<file path="src/rtl/sync_pkg.sv">
// Shared helpers for the FIFO pointer synchronisers: Gray/binary conversion
// and the legal range of synchroniser depths.
package sync_pkg;

  localparam int SYNC_STAGES_MIN = 2;
  localparam int SYNC_STAGES_MAX = 4;

  // Widest pointer the conversion helpers accept; callers zero-extend in and truncate out.
  localparam int SYNC_FN_W = 32;

  function automatic logic [SYNC_FN_W-1:0] width_mask(input int unsigned w);
    logic [SYNC_FN_W-1:0] m;
    if (w >= SYNC_FN_W) begin
      m = '1;
    end else begin
      m = (SYNC_FN_W'(1) << w) - SYNC_FN_W'(1);
    end
    return m;
  endfunction

  // Binary bit i is the XOR of all Gray bits at or above i.
  function automatic logic [SYNC_FN_W-1:0] gray2bin(input logic [SYNC_FN_W-1:0] g,
                                                    input int unsigned           w);
    logic [SYNC_FN_W-1:0] gm;
    logic [SYNC_FN_W-1:0] b;
    gm = g & width_mask(w);
    b  = gm;
    for (int s = 1; s < SYNC_FN_W; s++) begin
      b = b ^ (gm >> s);
    end
    return b;
  endfunction

  function automatic logic [SYNC_FN_W-1:0] bin2gray(input logic [SYNC_FN_W-1:0] b,
                                                    input int unsigned           w);
    logic [SYNC_FN_W-1:0] bm;
    bm = b & width_mask(w);
    return bm ^ (bm >> 1);
  endfunction

endpackage

</file>
<file path="src/rtl/sync_cell.sv">
// Generic WIDTH x STAGES clock-domain-crossing flop chain, async active-high
// reset to zero. No logic between stages so the tools treat it as a pure synchroniser.
module sync_cell #(
  parameter int WIDTH  = 1,
  parameter int STAGES = 2
) (
  input  logic             clk_i,
  input  logic             rst_i,
  input  logic [WIDTH-1:0] d_i,
  output logic [WIDTH-1:0] q_o
);

  logic [WIDTH-1:0] stage_q [STAGES];

  always_ff @(posedge clk_i or posedge rst_i) begin
    if (rst_i) begin
      for (int k = 0; k < STAGES; k++) begin
        stage_q[k] <= '0;
      end
    end else begin
      stage_q[0] <= d_i;
      for (int k = 1; k < STAGES; k++) begin
        stage_q[k] <= stage_q[k-1];
      end
    end
  end

  assign q_o = stage_q[STAGES-1];

endmodule

</file>
<file path="src/rtl/sync_w2r_ptr.sv">
// Write-to-read pointer synchroniser: Gray pointer crosses into rclk, is converted
// to binary, and yields registered level/empty/update. Optional: SYNC_W2R_LEVEL_CHECK_EN.
module sync_w2r_ptr
  import sync_pkg::*;
#(
  parameter int ADDR_WIDTH  = 3,
  parameter int SYNC_STAGES = 2
) (
  input  logic                rclk,
  input  logic                rrst,
  input  logic [ADDR_WIDTH:0] wptr_gray,
  input  logic [ADDR_WIDTH:0] rptr_bin,
  output logic [ADDR_WIDTH:0] rq_wptr_gray,
  output logic [ADDR_WIDTH:0] rq_wptr_bin,
  output logic [ADDR_WIDTH:0] rlevel,
  output logic                rempty,
  output logic                rupdate
`ifdef SYNC_W2R_LEVEL_CHECK_EN
  ,
  output logic                rerr
`endif
);

  localparam int PW    = ADDR_WIDTH + 1;
  localparam int DEPTH = 1 << ADDR_WIDTH;

  if (SYNC_STAGES < SYNC_STAGES_MIN || SYNC_STAGES > SYNC_STAGES_MAX) begin : g_bad_stages
    $error("sync_w2r_ptr: SYNC_STAGES must lie in 2..4");
  end

  logic [PW-1:0] sync_gray;
  logic [PW-1:0] bin_d;
  logic [PW-1:0] level_d;
  logic          empty_d;
  logic          update_d;

  logic [PW-1:0] bin_q;
  logic [PW-1:0] level_q;
  logic          empty_q;
  logic          update_q;

  // Stage chain: wptr_gray -> s1 .. s(SYNC_STAGES)
  sync_cell #(
    .WIDTH  (PW),
    .STAGES (SYNC_STAGES)
  ) u_sync (
    .clk_i (rclk),
    .rst_i (rrst),
    .d_i   (wptr_gray),
    .q_o   (sync_gray)
  );

  // Conversion/level boundary: combinational from last stage, registered below
  always_comb begin
    bin_d    = PW'(gray2bin(SYNC_FN_W'(sync_gray), PW));
    level_d  = bin_d - rptr_bin;
    empty_d  = (bin_d == rptr_bin);
    update_d = (bin_d != bin_q);
  end

  always_ff @(posedge rclk or posedge rrst) begin
    if (rrst) begin
      bin_q    <= '0;
      level_q  <= '0;
      empty_q  <= 1'b1;
      update_q <= 1'b0;
    end else begin
      bin_q    <= bin_d;
      level_q  <= level_d;
      empty_q  <= empty_d;
      update_q <= update_d;
    end
  end

  assign rq_wptr_gray = sync_gray;
  assign rq_wptr_bin  = bin_q;
  assign rlevel       = level_q;
  assign rempty       = empty_q;
  assign rupdate      = update_q;

`ifdef SYNC_W2R_LEVEL_CHECK_EN
  logic err_d;
  logic err_q;

  // Check boundary: judges the already-registered level; exactly DEPTH means full, not error
  assign err_d = err_q | (level_q > PW'(DEPTH));

  always_ff @(posedge rclk or posedge rrst) begin
    if (rrst) begin
      err_q <= 1'b0;
    end else begin
      err_q <= err_d;
    end
  end

  assign rerr = err_q;
`endif

endmodule

</file>
<file path="config.mk">
export PLATFORM = asap7
export DESIGN_NAME = sync_w2r_ptr
export DESIGN_NICKNAME = d
export VERILOG_FILES = /design/src/rtl/sync_pkg.sv /design/src/rtl/sync_cell.sv /design/src/rtl/sync_w2r_ptr.sv
export SDC_FILE = /design/constraint.sdc
export NUM_CORES = 1
export LEC_CHECK = 0
export ABC_AREA = 1
export BUFFER_PORTS_ARGS = -buffer_cell BUFx2_ASAP7_75t_R
export CAP_MARGIN = 15
export CORE_MARGIN = 1.5
export CORE_UTILIZATION = 50
export CORNER = WC
export CTS_BUF_LIST = BUFx4_ASAP7_75t_R BUFx8_ASAP7_75t_R
export CTS_CLUSTER_DIAMETER = 8
export DETAILED_ROUTE_END_ITERATION = 10
export PLACE_DENSITY = 0.76
export SYNTH_ARGS = -nofsm -noshare
export SYNTH_HDL_FRONTEND = slang
export SYNTH_SLANG_ARGS = --single-unit
</file>
<file path="constraint.sdc">
# times in ps, capacitances in fF
create_clock -name rclk -period 525 [get_ports rclk]
set_input_delay 105 -clock rclk [delete_from_list [all_inputs] [get_ports rclk]]
set_output_delay 105 -clock rclk [all_outputs]
set_load 10 [all_outputs]
</file>
; ---- Word level (Yosys, flattened, before mapping)
; Cells that the tools add are included.
[word_totals]
register_bits = 18
input_bits = 10
elab_cells = 12
output_inout_bits = 14
[classes]
n_eq_ne = 2
bitwise_logic = 3
n_addsub = 1
[op_table]
columns = operator, count
row1 = $eq A4 B4 Y1, 1
row2 = $ne A4 B4 Y1, 1
row3 = $sub A4 B4 Y4, 1
row4 = $xor A4 B1 Y4, 1
row5 = $xor A4 B2 Y4, 1
row6 = $xor A4 B3 Y4, 1

; ---- Logic depth before layout (Yosys ltp)
; Gate-level depths: netlist of run 1.
[logic_depth]
ltp_word = 4
depth_mapped = 9
depth_no_buf = 8

; ---- Cells and area by module
; A second synthesis of run 1 with hierarchy kept.
[hier_totals]
cells_unflattened = 90
hier_area_um2 = 13.516
[by_module_without_submodules]
columns = mod, seq_area_each_um2, cells_per_inst, instances, area_per_inst_um2
row1 = sync_w2r_ptr, 3.791, 68, 1, 9.492
row2 = sync_cell, 3.033, 22, 1, 4.024

; ---- Least setup slack after synthesis of run 1
; No wires, ideal clock.
[synth_timing]
path_kind = reg2reg
startpoint = reg u_sync.stage_q (netlist bit u_sync.q_o[3])
endpoint = reg level_q[2] (netlist: rlevel[2])
setup_ps = 34.5
stages_incl_launch_ff = 9
n_path_buf = 1
t_required_ps = 490.5
synth_period_minus_slack_ps = 374.4
slack_ps = 150.6
arrival_ps = 339.9
path_cell_list = DFFASRHQNx1 BUFx6f INVx2 NAND2x1 AOI21x1 NOR2x2 INVx1 FAx1 XOR2x2
[synth_via]
elab_cells_between_ends = 4
classes_between = 1 x add/sub / 3 x bitwise
[synth_rtl]
columns = item, line_no
row1 = "start, declared", sync_cell.sv:13  ; logic [WIDTH-1:0] stage_q [STAGES];
row2 = "start signal, assigned by index", sync_cell.sv:23  ; stage_q[k] <= stage_q[k-1];
row3 = $xor A4 B2 Y4, sync_pkg.sv:29  ; b = b ^ (gm >> s);
row4 = $xor A4 B1 Y4, sync_pkg.sv:29
row5 = named net bin_d[1], sync_w2r_ptr.sv:32  ; logic [PW-1:0] bin_d;
row6 = $sub A4 B4 Y4, sync_w2r_ptr.sv:56  ; level_d = bin_d - rptr_bin;
row7 = named net level_d[2], sync_w2r_ptr.sv:33  ; logic [PW-1:0] level_d;
row8 = "end signal, assigned", sync_w2r_ptr.sv:69  ; level_q <= level_d;
row9 = "end, declared", sync_w2r_ptr.sv:38  ; logic [PW-1:0] level_q;
; The timed path passes the listed nets, and every way through them passes these cells.

; ---- Worst setup path after layout of run 1
[layout_timing]
startpoint = reg u_sync.stage_q (netlist bit u_sync.q_o[3])
endpoint = out rq_wptr_gray[3]
[layout_rtl]
columns = item, line_no
row1 = "end, declared", sync_w2r_ptr.sv:13  ; output logic [ADDR_WIDTH:0] rq_wptr_gray,
; No word-level cell between the ends.

==> impl_metrics.json, run 1 <==
{
  "numClockSinks": 18,
  "maxSlewViolCount": 0,
  "synthSimpleGateAreaFrac_pct": 13.5,
  "finalSetupTns_ps": 0,
  "tightest_slew_ps": 227,
  "hold_class": "primary input to flip-flop",
  "core_area_um2": 25.2,
  "antenna_cells": 0,
  "drt-total-wl_um": 194,
  "drt-initial-drc-count": 16,
  "fin_hold_ws_ps": 29.2,
  "clock_skew_ps": 4.03,
  "route.detailed.drc": 0,
  "critPathKind": "flip-flop to output pin",
  "ys_types": 22,
  "cpPeakStageDelay_ps": 142,
  "wl_m3_um": 101,
  "drt-vias-per-instance": 4.51,
  "clock_latency_ps": 73,
  "cp.arrival_ps": 326,
  "cts_resized": 0,
  "drive_above_1_share_pct": 35.0,
  "status": "finished clean",
  "cp_data_required_time_ps": 420,
  "end_kind": "output pin",
  "cts_buffers": 3,
  "mostFrequentLayoutCells": "23 x BUFx2, 22 x INVx1, 18 x DFFASRHQNx1, 18 x TIEHIx1, 6 x XOR2x2",
  "drv_cap": 0,
  "rsz0062_at_grt": "no",
  "synth_warnings": 1,
  "wire_per_inst_um": 1.22,
  "num_vias": 717,
  "start_util_pct": 53.6,
  "finalSetupViolCount": 0,
  "die_y_um": 8.20,
  "cts.clk_slew.worst_paths_ps": 31,
  "worstPathMaxFanout": 7,
  "pre_cts_slack_ps": 106,
  "seq_area_frac_synth_pct": 50.5,
  "vdd_drop_max_uv": 2990,
  "wl_m4_um": 23,
  "postSynthCellCount": 85,
  "routedLengthm2_um": 60,
  "syn_to_final_growth_pct": 24.9,
  "cp_slowest_cell": "DFFASRHQNx1",
  "routabilityCongestion": 0.492,
  "hold_viol": 0,
  "ys_ff_latch": 18,
  "fin_crit_sh_pct": 82.0,
  "final_antenna_net_count": 0,
  "layout_commonest_cell": "BUFx2",
  "synth_comb_area_leader": "simple AND/OR/NAND/NOR gates",
  "netlist_area_um2": 13.5,
  "avgSynthCellArea_um2": 0.159,
  "grt_pass1_wl_um": 337,
  "ctsHtreeMaxLevel": 1,
  "hpwl_um": 174,
  "grt_max_degree": 19,
  "max_slew_margin_pct": 29.0,
  "synth_fa_ha_area_share_pct": 1.51,
  "p_per_area_nw_per_um2": 5220,
  "io_pins": 24,
  "setup_slack_ps": 94.3,
  "grt_pass1_vias": 762,
  "critPathLaunchType": "flip-flop",
  "cp_cell_sequence": "INVx2 > BUFx2",
  "timing.final.crit_period_ps": 431,
  "leakage_nw": 133,
  "cts.path.max_buffers": 2,
  "die-area_um2": 67.2,
  "fp-row-count": 18,
  "die_w_um": 8.20,
  "synthXorXnorAreaFrac_pct": 13.4,
  "cts_setup_buffers": 0,
  "max_freq_mhz": 2320,
  "drt_first_pass_iters": 3,
  "synth_compound_gate_area_share_pct": 8.42,
  "nets": 135,
  "grt_overflow": 0,
  "hold_buffers": 0,
  "cts-root-buf": "BUFx4",
  "cts_tree": "built",
  "track_usage_pct": 4.03,
  "port-buffer-count": 23
}
-- kinds of logic (layout without fill, tap and decap cells) --
kind of cell / count (synthesis) / count (layout)
XOR/XNOR: 11 / 11
adder cells (fa/ha/maj): 1 / 1
buffers and inverters: 30 / 51
AO/OA/AOI/OAI: 10 / 10
flip-flops: 18 / 18
AND/OR/NAND/NOR: 14 / 14
other: 1 / 18
-- sequential cells by signal, summed over array words and instances (netlist names) --
name / cells
u_sync.stage_q: 4
rempty: 1
rlevel: 4
u_sync.q_o: 4
rq_wptr_bin: 4
rupdate: 1
-- power breakdown --
group	internal (mW)	total (mW)	leakage (nW)	switching [mW]
combinational	0.0104	0.0330	79.1	0.0224
sequential	0.0306	0.0325	45.2	0.00186
clock	0.0130	0.0225	8.25	0.00948
-- worst max-delay path: cells and delay by family (launching register included) --
family	cells	cell delay, ps
DFF	1	142
buffers and inverters	2	108
-- Yosys cell counts --
cell type | number | area share (%)
AND2x4 | 1 | 1.1
AO21x2 | 1 | 0.76
AOI21x1 | 5 | 4.3
BUFx2 | 4 | 2.2
BUFx6f | 2 | 2.2
DFFASRHQNx1 | 18 | 51
FAx1 | 1 | 1.5
INVx1 | 22 | 7.1
INVx2 | 2 | 0.86
NAND2x1 | 5 | 3.2
NAND3x1 | 1 | 1.2
NAND3x2 | 1 | 2.2
NOR2x1 | 4 | 2.6
NOR2x2 | 1 | 1.1
NOR3x2 | 1 | 2.2
OA21x2 | 1 | 0.76
OAI21x1 | 3 | 2.6
TIEHIx1 | 1 | 0.32
XNOR2x1 | 2 | 2.6
XNOR2x2 | 2 | 2.4
XOR2x1 | 1 | 1.3
XOR2x2 | 6 | 7.1
-- area by class of cell --
cell class | instances | area [µm²]
Clock buffer | 4 | 0.481
Fill cell | 140 | 8.33
Inverter | 24 | 1.08
Multi-Input combinational cell | 36 | 4.97
Sequential cell | 18 | 6.82
Tap cell | 36 | 1.05
Tie cell | 18 | 0.787
Timing Repair Buffer | 23 | 1.68
-- metrics by stage --
step,utilization (%),power (mW),instances,instance area (µm²)
finish,67.0,0.0880,159,16.9
global route,67.0,0.0911,159,16.9
CTS,67.0,0.0889,159,16.9
detailed placement,65.0,0.0666,155,16.4
global placement,65.0,0.0662,155,16.4
floorplan,-,0.0612,102,14.2
-- layer usage --
metal | part of all wire [%] | global-route usage (%) | vias up
M1 | - | - | 287
M2 | 31 | 6.90 | 387
M3 | 52 | 8.52 | 31
M4 | 12 | 2.48 | 12
M5 | 4.1 | 1.85 | 0
M6 | 0 | 0 | 0
M7 | 0 | 0 | -
-- path summary, 6_finish.rpt --
| kind | startpoint | to | slack, ps | cells after the start |
|---|---|---|---|---|
| worst max register to register | u_sync.q_o[3] | rlevel[2] | 103 | 7 |
| min in group asynchronous | rrst | u_sync.q_o[2] | 86 | 2 |
| max in group asynchronous | rrst | rempty | 338 | 2 |
| worst max-delay path | u_sync.q_o[3] | rq_wptr_gray[3] | 94 | 2 |
| worst min-delay path | wptr_gray[3] | u_sync.stage_q[7] | 29 | 1 |
| worst min register to register | u_sync.stage_q[4] | u_sync.q_o[0] | 69 | 1 |
Power figures use the tool's default switching activity.
==> inputs of run 2 (changes only) <==
==> constraint.sdc (replaced) <==
# times in ps, capacitances in fF
create_clock -name rclk -period 450 [get_ports rclk]
set_input_delay 90 -clock rclk [delete_from_list [all_inputs] [get_ports rclk]]
set_output_delay 90 -clock rclk [all_outputs]
set_load 10 [all_outputs]
==> impl_metrics.json, run 2 (synthesized netlist as in run 1, its figures left out) <==
{
  "status": "finished clean",
  "end_kind": "flip-flop",
  "max_slew_margin_pct": 28.7,
  "hold_start": "wptr_gray[2]",
  "fp-row-count": 18,
  "die-area_um2": 67.2,
  "wl_m3_um": 96,
  "nets": 136,
  "antenna_cells": 0,
  "drt-vias-per-instance": 4.67,
  "hpwl_um": 172,
  "route.detailed.drc": 0,
  "maxSlewViolCount": 0,
  "die_y_um": 8.20,
  "hold_path_depth": 1,
  "crit_family": "flip-flops",
  "cts_resized": 0,
  "timing.final.crit_period_ps": 408,
  "final_antenna_net_count": 0,
  "drv_cap": 0,
  "dp_cells": 156,
  "ctsHtreeMaxLevel": 1,
  "finalSetupTns_ps": 0,
  "grt_overflow": 0,
  "drt-total-wl_um": 189,
  "pre_cts_slack_ps": 44.0,
  "grt_pass1_wl_um": 331,
  "r2r_cells": 7,
  "p_per_area_nw_per_um2": 5720,
  "hold_path_end": "u_sync.stage_q[6]",
  "die_w_um": 8.20,
  "hold_viol": 0,
  "hold_class": "primary input to flip-flop",
  "worstPathMaxFanout": 5,
  "tightest_slew_ps": 228,
  "reg2reg_slack_ps": 42,
  "layout_commonest_cell": "BUFx2",
  "rr_startpoint": "u_sync.q_o[2]",
  "worstReg2RegEnd": "rlevel[2]",
  "fin_hold_ws_ps": 16.4,
  "io_pins": 24,
  "cpPeakStageDelay_ps": 131,
  "clock_skew_ps": 3.34,
  "cts_buffers": 3,
  "cts-root-buf": "BUFx4",
  "clock_latency_ps": 71,
  "cts.path.max_buffers": 2,
  "core_area_um2": 25.2,
  "drive_above_1_share_pct": 35.0,
  "wl_m4_um": 22,
  "cp.arrival_ps": 451,
  "cp_data_required_time_ps": 493,
  "drt-initial-drc-count": 9,
  "numClockSinks": 18,
  "track_usage_pct": 3.83,
  "cts_setup_buffers": 0,
  "layoutNonFillerInstCount": 159,
  "syn_to_final_growth_pct": 24.2,
  "critPathLaunchType": "flip-flop",
  "num_vias": 743,
  "fin_crit_sh_pct": 90.6,
  "wire_per_inst_um": 1.19,
  "cp_num_buf_inv": 2,
  "drt_first_pass_iters": 2,
  "mostFrequentLayoutCells": "24 x BUFx2, 22 x INVx1, 18 x DFFASRHQNx1, 18 x TIEHIx1, 6 x XOR2x2",
  "power_uw": 95.9,
  "start_util_pct": 53.6,
  "cts.clk_slew.worst_paths_ps": 29,
  "rsz0062_at_grt": "no",
  "critPathLaunch": "u_sync.q_o[2]",
  "max_freq_mhz": 2450,
  "routedLengthm2_um": 63,
  "leakage_nw": 130,
  "critPathKind": "flip-flop to flip-flop",
  "cp_slowest_cell": "DFFASRHQNx1",
  "cp_cell_sequence": "INVx2 > NAND2x1 > AOI21x1 > NOR2x2 > INVx1 > FAx1 > XOR2x2",
  "routabilityCongestion": 0.474,
  "port-buffer-count": 23,
  "grt_pass1_vias": 740,
  "grt_max_degree": 19,
  "cts_tree": "built",
  "setup_slack_ps": 42.4,
  "finalSetupViolCount": 0,
  "hold_buffers": 0,
  "vdd_drop_max_uv": 3420
}
run 2: cell count changes in the layout (fill, tap and decap cells not counted):
cell | previous run | this run
BUFx8 | 1 | 0
BUFx2 | 23 | 24
run 2: layer usage:
layer | vias to the layer above | share of wire (%) | track usage [%]
M1 | 286 | - | -
M4 | 12 | 12 | 2.18
M3 | 35 | 51 | 7.87
M7 | - | 0 | 0
M2 | 410 | 33 | 7.15
M5 | 0 | 3.7 | 1.60
M6 | 0 | 0 | 0
run 2: how the worst max path moves through the flow:
stage	endpoint	slack, ps	cells after the start
after floorplan	rlevel[2]	76	8
after global placement	rlevel[2]	50	7
after detailed placement	rlevel[2]	44	7
after CTS	rlevel[2]	40	7
after global routing	rlevel[2]	29	7
final	rlevel[2]	42	7
run 2: cell type report:
class | count | area (µm²)
multi-input combinational | 36 | 4.97
clock buffer | 3 | 0.306
inverter | 24 | 1.08
timing repair buffer | 24 | 1.75
tie | 18 | 0.787
tap | 36 | 1.05
fill | 139 | 8.43
sequential | 18 | 6.82
run 2: report_power, final:
group / total, mW / internal [mW] / switching [mW]
logic: 0.0388 / 0.0123 / 0.0265
clock network: 0.0194 / 0.00942 / 0.00998
registers: 0.0377 / 0.0357 / 0.00191
total: 0.0959 / 0.0574 / 0.0384
run 2: stage by stage:
step	utilization [%]	instance area, µm²
global route	66.6	16.8
detailed placement	65.3	16.5
CTS	66.6	16.8
global placement	65.3	16.5
floorplan	-	14.2
finish	66.6	16.8
==> inputs of run 3 (changes only) <==
--- a/config.mk
+++ b/config.mk
@@ -17,4 +17,6 @@
 export PLACE_DENSITY = 0.76
 export SYNTH_ARGS = -nofsm -noshare
 export SYNTH_HDL_FRONTEND = slang
+export SYNTH_HIERARCHICAL = 1
+export SYNTH_MINIMUM_KEEP_SIZE = 0
 export SYNTH_SLANG_ARGS = --single-unit
==> impl_metrics.json, run 3 <==
{
  "clock_latency_ps": 72,
  "vdd_drop_max_uv": 3560,
  "final_antenna_net_count": 0,
  "setup_slack_ps": 56.3,
  "fin_crit_sh_pct": 87.5,
  "syn_to_final_growth_pct": 24.4,
  "finalSetupViolCount": 0,
  "hold_path_depth": 1,
  "max_freq_mhz": 2540,
  "reg2reg_slack_ps": 56,
  "pre_cts_slack_ps": 54.5,
  "yosys-top-cells-area": "DFFASRHQNx1 50%, XOR2x2 7.1%, INVx1 5.8%",
  "synth_ff_type": "DFFASRHQNx1",
  "ys_types": 22,
  "synth_area_leader_cell": "DFFASRHQNx1",
  "grt_pass1_vias": 788,
  "drt-initial-drc-count": 12,
  "grt_busiest_layer": "M3",
  "final_cell_area_um2": 16.8,
  "max_slew_margin_pct": 56.4,
  "hpwl_um": 169,
  "drt_first_pass_iters": 2,
  "drt-total-wl_um": 189,
  "multi_input_area_um2": 4.72,
  "numClockSinks": 18,
  "status": "finished clean",
  "drv_cap": 0,
  "cp_cell_sequence": "INVx3 > XNOR2x2 > AO21x1 > AOI21x1 > FAx1 > XOR2x2",
  "clock_skew_ps": 3.16,
  "grt_max_degree": 11,
  "yosys-top-cells-count": "18 x DFFASRHQNx1, 18 x INVx1, 9 x INVx3",
  "ctsHtreeMaxLevel": 1,
  "nFillCells": 143,
  "m4_usage_pct": 2.12,
  "synth_warnings": 33,
  "cts-root-buf": "BUFx4",
  "hold_class": "primary input to flip-flop",
  "cp_slowest_cell": "DFFASRHQNx1",
  "drt-vias-per-instance": 4.45,
  "avgSynthCellArea_um2": 0.150,
  "worstPathMaxFanout": 5,
  "cts.clk_slew.worst_paths_ps": 29,
  "port-buffer-count": 23,
  "cts_resized": 0,
  "netlist_area_um2": 13.5,
  "num_vias": 726,
  "hold_path_end": "u_sync/stage_q[7]",
  "cts_buffers": 3,
  "cts_tree": "built",
  "cp_data_required_time_ps": 497,
  "synth_top_area_share_pct": 50.5,
  "die_w_um": 8.20,
  "start_util_pct": 53.6,
  "regArea_um2": 6.82,
  "hold_viol": 0,
  "timing.final.crit_period_ps": 394,
  "layout_commonest_cell": "BUFx2",
  "mostFrequentLayoutCells": "23 x BUFx2, 18 x INVx1, 18 x DFFASRHQNx1, 18 x TIEHIx1, 9 x INVx3",
  "grtUsagem3_pct": 8.10,
  "antenna_cells": 0,
  "nets": 140,
  "r2r_cells": 6,
  "finalSetupTns_ps": 0,
  "track_usage_pct": 3.88,
  "cts.path.max_buffers": 2,
  "leakage_nw": 133,
  "fp-row-count": 18,
  "postSynthCellCount": 90,
  "die_y_um": 8.20,
  "die-area_um2": 67.2,
  "hold_start": "wptr_gray[3]",
  "p_per_area_nw_per_um2": 5730,
  "placed_area_um2": 16.5,
  "rr_startpoint": "u_sync/q_o[1]",
  "rsz0062_at_grt": "no",
  "critPathLaunchType": "flip-flop",
  "core_area_um2": 25.2,
  "crit_family": "XOR/XNOR gates",
  "worstReg2RegEnd": "rlevel[2]",
  "io_pins": 24,
  "cp_num_buf_inv": 1,
  "cpPeakStageDelay_ps": 102,
  "maxSlewViolCount": 0,
  "grt_overflow": 0,
  "end_kind": "flip-flop",
  "tightest_slew_ps": 140,
  "critPathKind": "flip-flop to flip-flop",
  "cts_setup_buffers": 0,
  "hold_buffers": 0,
  "routabilityCongestion": 0.479,
  "seq_area_frac_synth_pct": 50.5,
  "grtUsagem2_pct": 6.58,
  "cp.arrival_ps": 441,
  "route.detailed.drc": 0,
  "grt_pass1_wl_um": 326,
  "drive_above_1_share_pct": 35.4,
  "wire_per_inst_um": 1.16,
  "final_util_pct": 66.7,
  "ys_ff_latch": 18,
  "async_flop_share_pct": 100
}
==> run 3: layout make-up <==
| class | count | share of cell area, % |
|---|---|---|
| tie cells | 18 | 4.68 |
| flip-flops and latches | 18 | 40.6 |
| well taps | 36 | 6.24 |
| repair buffers | 23 | 9.97 |
| multi-input cells | 38 | 28.1 |
| inverters | 27 | 8.59 |
| clock buffers | 3 | 1.82 |
==> run 3: where the power goes <==
group,switching (mW),total [mW],internal [mW]
clock,0.0105,0.0199,0.00943
sequential,0.00172,0.0375,0.0358
combinational,0.0265,0.0389,0.0123
==> run 3: routing by layer <==
layer / wire (µm) / part of all wire, %
M7: 0 / 0
M6: 0 / 0
M5: 12 / 6.3
M4: 18 / 9.5
M3: 95 / 50
M2: 63 / 33
==> run 3: how the worst max path moves through the flow <==
stage                  startpoint   endpoint  slack, ps  cells past startpoint
finish              u_sync/q_o[1]  rlevel[2]         56                      6
global placement    u_sync/q_o[1]  rlevel[2]         61                      6
detailed placement  u_sync/q_o[1]  rlevel[2]         55                      6
global route        u_sync/q_o[1]  rlevel[2]         46                      6
CTS                 u_sync/q_o[1]  rlevel[2]         54                      6
floorplan           u_sync/q_o[0]  rlevel[2]          8                      7
==> run 3: cell families (layout without fill, tap and decap cells) <==
kind of cell,count (synthesis),count (layout),share of synthesized area [%]
other,2,18,0.647
flip-flops,18,18,50.5
XOR/XNOR,11,11,13.4
buffers and inverters,32,53,13.9
AND/OR/NAND/NOR,17,17,12.5
AO/OA/AOI/OAI,9,9,7.55
adder cells (fa/ha/maj),1,1,1.51
==> run 3: worst register-to-register path: cells and delay by family (launching register included) <==
kind	cells	stage delay, ps
DFF	1	102
xor gates and xnor gates	2	119
AOI/OAI and AO/OA	2	81
adders and majority gates	1	40
buffers and inverters	1	27
==> run 3: stage by stage <==
step | std cells | power, mW | hold WS [ps]
floorplan | 106 | 0.0712 | 71.1
finish | 163 | 0.0963 | 15.6
global route | 163 | 0.0998 | 12.3
CTS | 163 | 0.0971 | 14.8
detailed placement | 160 | 0.0776 | 75.2
global placement | 160 | 0.0773 | 75.1
